--- config.mk ---
export PLATFORM = ihp-sg13g2
export DESIGN_NAME = mux_scan_controller
export DESIGN_NICKNAME = d
export VERILOG_FILES = /design/src/rtl/mux_scan_controller.sv
export SDC_FILE = /design/constraint.sdc
export NUM_CORES = 1
export LEC_CHECK = 0
export CELL_PAD_IN_SITES_DETAIL_PLACEMENT = 1
export CELL_PAD_IN_SITES_GLOBAL_PLACEMENT = 1
export CORE_ASPECT_RATIO = 1.2
export CORE_MARGIN = 24
export CORE_UTILIZATION = 33
export CTS_BUF_LIST = sg13g2_buf_8 sg13g2_buf_16
export DETAILED_ROUTE_END_ITERATION = 10
export DONT_BUFFER_PORTS = 1
export PLACE_DENSITY = 0.66
export SLEW_MARGIN = 20
export SYNTH_ARGS = -nofsm -noshare
export SYNTH_HDL_FRONTEND = slang
export SYNTH_SLANG_ARGS = --single-unit
--- constraint.sdc ---
create_clock -name clk -period 1.3 [get_ports clk]
set_input_delay 0.26 -clock clk [delete_from_list [all_inputs] [get_ports clk]]
set_output_delay 0.26 -clock clk [all_outputs]
set_load 0.005 [all_outputs]
--- src/rtl/mux_scan_controller.sv ---
// Scan sequencer for a 32:1 single-bit mux: steps sel through channels 0..31,
// settles, samples, and publishes a 32-bit snapshot frame plus change mask.
module mux_scan_controller #(
    parameter int unsigned SETTLE_CYCLES = 2
) (
    input  logic        clk,
    input  logic        rst_n,
    input  logic        start,
    input  logic        continuous,
    input  logic        abort,
    input  logic        mux_o,
    output logic [4:0]  sel,
    output logic        busy,
    output logic [31:0] frame,
    output logic [31:0] changed,
    output logic        frame_valid
);

    typedef enum logic [1:0] {
        IDLE   = 2'd0,
        SETTLE = 2'd1,
        SAMPLE = 2'd2,
        DONE   = 2'd3
    } state_t;

    localparam logic [7:0] SETTLE_LAST = 8'(SETTLE_CYCLES - 1);

    state_t      state_q, state_d;
    logic [4:0]  sel_q, sel_d;
    logic [7:0]  cnt_q, cnt_d;
    logic [31:0] shadow_q, shadow_d;
    logic [31:0] frame_q, frame_d;
    logic [31:0] changed_q, changed_d;
    logic        frame_valid_q, frame_valid_d;
    logic        busy_q, busy_d;

    // Frame hand-off: frame_valid is a one-cycle strobe with no back-pressure;
    // the consumer must capture frame/changed in the cycle the strobe is high.
    always_comb begin
        state_d       = state_q;
        sel_d         = sel_q;
        cnt_d         = cnt_q;
        shadow_d      = shadow_q;
        frame_d       = frame_q;
        changed_d     = changed_q;
        frame_valid_d = 1'b0;

        if (abort) begin
            state_d = IDLE;
            sel_d   = 5'd0;
            cnt_d   = 8'd0;
        end else begin
            case (state_q)
                IDLE: begin
                    sel_d = 5'd0;
                    if (start || continuous) begin
                        state_d = SETTLE;
                        cnt_d   = 8'd0;
                    end
                end
                SETTLE: begin
                    cnt_d = cnt_q + 8'd1;
                    if (cnt_q == SETTLE_LAST) begin
                        state_d = SAMPLE;
                    end
                end
                SAMPLE: begin
                    shadow_d[sel_q] = mux_o;
                    if (sel_q == 5'd31) begin
                        state_d = DONE;
                    end else begin
                        state_d = SETTLE;
                        sel_d   = sel_q + 5'd1;
                        cnt_d   = 8'd0;
                    end
                end
                DONE: begin
                    frame_d       = shadow_q;
                    changed_d     = shadow_q ^ frame_q;
                    frame_valid_d = 1'b1;
                    sel_d         = 5'd0;
                    cnt_d         = 8'd0;
                    // Continuous mode restarts the same edge the strobe rises.
                    state_d       = continuous ? SETTLE : IDLE;
                end
                default: begin
                    state_d = IDLE;
                    sel_d   = 5'd0;
                    cnt_d   = 8'd0;
                end
            endcase
        end

        busy_d = (state_d != IDLE);
    end

    always_ff @(posedge clk or negedge rst_n) begin
        if (!rst_n) begin
            state_q       <= IDLE;
            sel_q         <= 5'd0;
            cnt_q         <= 8'd0;
            shadow_q      <= 32'd0;
            frame_q       <= 32'd0;
            changed_q     <= 32'd0;
            frame_valid_q <= 1'b0;
            busy_q        <= 1'b0;
        end else begin
            state_q       <= state_d;
            sel_q         <= sel_d;
            cnt_q         <= cnt_d;
            shadow_q      <= shadow_d;
            frame_q       <= frame_d;
            changed_q     <= changed_d;
            frame_valid_q <= frame_valid_d;
            busy_q        <= busy_d;
        end
    end

    assign sel         = sel_q;
    assign busy        = busy_q;
    assign frame       = frame_q;
    assign changed     = changed_q;
    assign frame_valid = frame_valid_q;

endmodule
==> summary.md <==
| Metric | Value |
|---|---|
| Outcome | finished, violations left |
| Failing checks | max-fanout violations |
| Vias | roughly 3300 |
| Critical-path maximum fanout | 8 |
| Max Fclk | 832 MHz |
| Worst Setup End Kind | register |
| Final hold viol count | 0 |
| DIE WIDTH | about 200 microns |
| Post-DP HPWL | between 10000 and 15000 microns |
| Flop pwr share | 0.478 |
| Number of max-cap violations | 0 |
| Routability cong. | between 0.4 and 0.5 |
| Initial core utilization | 0.340 |
| Reg-to-Reg Start | state_q[1] |
| Post-Syn Area | around 0.0092 sq mm |
| Post-synthesis cell type count | 29 |
| Fin. max-slew vios | 0 |
| H-tree depth | 5 |
| Max Root-Sink Buffers | 3 |
| Post-Synthesis Cells | around 430 |
| Initial antenna violation count | 0 |
| Total GRT Usage | 0.0518 |
| Final setup vio count | 0 |
| Worst Reg2Reg Path Length in Cells | 5 |
| Grt total ovfl | 0 |
| Clock transition at path regs | approximately 0.020 ns |
| Arrival @ worst endpoint | approximately 1.5 ns |
| P_int | approximately 8.5 mW |
| TritonCTS buffer count | 49 |
| Pins over their fanout limit | 1 |
| Ports | 77 |
| WS Path Type | register to register |
| Sw power | about 1.5 mW |
| DRC | 0 |
| Final Cycle Share | 0.925 |
| DRT Wirelength | between 15000 and 20000 microns |
| Worst slew pin tran | 0.277 ns |
| Chip Height | between 200 and 250 microns |
| TNS Setup | 0 ns |
| CTS tree | done |
| Tmin final | 1.20 ns |
| Root Buffer | buf_8 |
| Critical Path Source Type | register |
| Detail Route Antenna Nets | 0 |
| WL per Instance | around 34 microns |
| Syn Area/Cell | roughly 21 sq um |
| # rows | 47 |
| YS warnings | 1 |
| Power per cell area | about 910 mW/mm^2 |
| Via/cell ratio | between 6 and 7 |
| Max IR drop VDD | around 16000 uV |
| Most common cell after layout, fill and taps aside | dfrbpq_1 |
| Nets | between 500 and 600 |
| RSZ-0062 raised after global routing | false |
| Largest net degree at the start of global routing | roughly 110 |
| Clock Sinks | approximately 110 |
| Sequential share of the synthesized area | 0.600 |
| Core region area | between 0.02 and 0.03 sq mm |
| Most frequent cells in the layout | 113 x dfrbpq_1, 68 x mux2_1, 65 x nand2_1, 41 x o21ai_1, 35 x buf_8 |
| Mapped Nets | between 400 and 500 |
| Register bit count reported by yosys | 113 |
| Clock Latency Late Sink | 0.37 ns |
| Logic pwr share | 0.009 |
| Sw Ratio | 0.150 |
| Ant. Diodes | 0 |
| Metal4 WL | about 190 microns |
| Clock Skew | 0.0174 ns |
| Util after Layout | 0.402 |
| IO Port Bufs | 0 |
| Post_cts resized | 0 |
| Number of global-route vias before repair | 3582 |
| WP data required | between 1.5 and 2 ns |
| Pre-antenna DRT Iters | 4 |
| Worst reg-to-reg setup slack | between 0.09 and 0.1 ns |
| DRT Metal2 WL | 9570 microns |
| Slew headroom | 0.890 |
| Die Area | 0.0464 sq mm |
| P&R area growth vs syn | 18.1% |
| Global-route wire length before repair | approximately 27000 microns |
| FF-to-FF End | shadow_q[20] |
| DR iter-0 viols | between 150 and 200 |
| Clock network power share | 0.513 |
| WL Metal3 | roughly 7700 microns |
| Leakage Power | 1050 nW |
| TAP cells | 0 |
| Share of layout cells above drive strength 1 | 0.131 |
| Worst min-delay path class | input port to asynchronous set/reset pin |
[state kept, by name, summed over array words and instances (netlist names)]
signal       cells
busy             1
changed         32
cnt_q            8
frame           32
frame_valid      1
sel              5
shadow_q        32
state_q          2
[cell usage after synthesis]
cell	count	area, sq um
dfrbpq_1	113	5540
mux2_1	68	1230
nand2_1	65	472
o21ai_1	41	372
xnor2_1	32	464
buf_1	16	116
nor2_1	15	109
nand3_1	14	127
inv_1	12	65.3
a21oi_1	9	81.6
buf_4	5	72.6
nand4_1	5	54.4
buf_2	4	36.3
buf_8	4	94.3
nor4_2	4	87.1
a221oi_1	3	43.5
a22oi_1	3	32.5
nor3_1	3	27.2
and2_1	2	18.1
and4_1	2	29.0
nand2b_1	2	18.1
nand3b_1	2	25.4
nor3_2	2	32.7
nor4_1	2	21.8
nand2b_2	1	14.5
nor2b_1	1	9.07
or2_2	1	10.9
or3_1	1	12.7
or4_1	1	14.5
[routing by layer]
metal / GRT usage / vias up / share of wire
Metal1: - / 1731 / -
Metal2: 0.130 / 1564 / 0.55
Metal3: 0.0815 / 28 / 0.44
Metal5: 0 / - / 0
Metal4: 0 / 0 / 0.011
[cells by family after synthesis]
group                     after synthesis  synth area share
and+or+nand+nor                       123             0.117
DFF                                   113             0.600
muxes                                  68             0.134
AOI/OAI and AO/OA                      56            0.0574
buffers and inverters                  41            0.0417
xor gates and xnor gates               32            0.0503
[per-stage QoR]
stage | instances | setup slack (ns) | hold slack, ns | total power [mW] | instance area (sq um)
floorplan | 433 | 0.206 | 0.270 | 4.85 | 9230
CTS | 510 | 0.0968 | 0.0175 | 10.0 | 10900
global route | 513 | 0.00510 | 0.00116 | 10.2 | 10900
finish | 513 | 0.0981 | 0.00579 | 9.95 | 10900
detailed placement | 444 | 0.0616 | 0.299 | 4.87 | 9250
global placement | 444 | 0.0933 | 0.294 | 4.87 | 9250
[worst max path at each step]
stage                           from      endpoint  slack (ns)  cells after the start
after floorplan                abort  shadow_q[22]        0.21                      5
after global placement         abort  shadow_q[22]        0.09                      5
after detailed placement       abort  shadow_q[15]        0.06                      5
after CTS                 state_q[1]  shadow_q[15]         0.1                      5
after global routing      state_q[1]  shadow_q[22]       0.005                      5
final                     state_q[1]  shadow_q[20]         0.1                      5
[area by class of cell]
cell class	instances	area, sq um
Timing Repair Buffer	45	406
Clock buffer	49	1500
Sequential cell	113	5540
Clock inverter	15	81.6
Fill cell	1733	16200
Multi-Input combinational cell	279	3310
Inverter	12	65.3
[power by group through the flow]
stage                     registers, mW  logic [mW]  clock network (mW)
after global placement             4.79      0.0767                   0
after CTS                          4.75      0.0831                5.17
after global routing               4.75      0.0958                5.38
final                              4.75      0.0871                5.11
after detailed placement           4.79      0.0780                   0
after floorplan                    4.78      0.0716                   0
[worst max-delay path, cell delays in order (launching register included)]
cell,delay (ns)
dfrbpq_1,0.23
nand2b_2,0.18
nor4_2,0.13
buf_1,0.21
nand4_1,0.18
mux2_1,0.16
[repair_timing]
item                       CTS  global route
setup endpoints to repair    0             1
setup buffers                0             2
hold endpoints to repair     2             6
hold buffers                 2             1
Power figures use the tool's default switching activity.
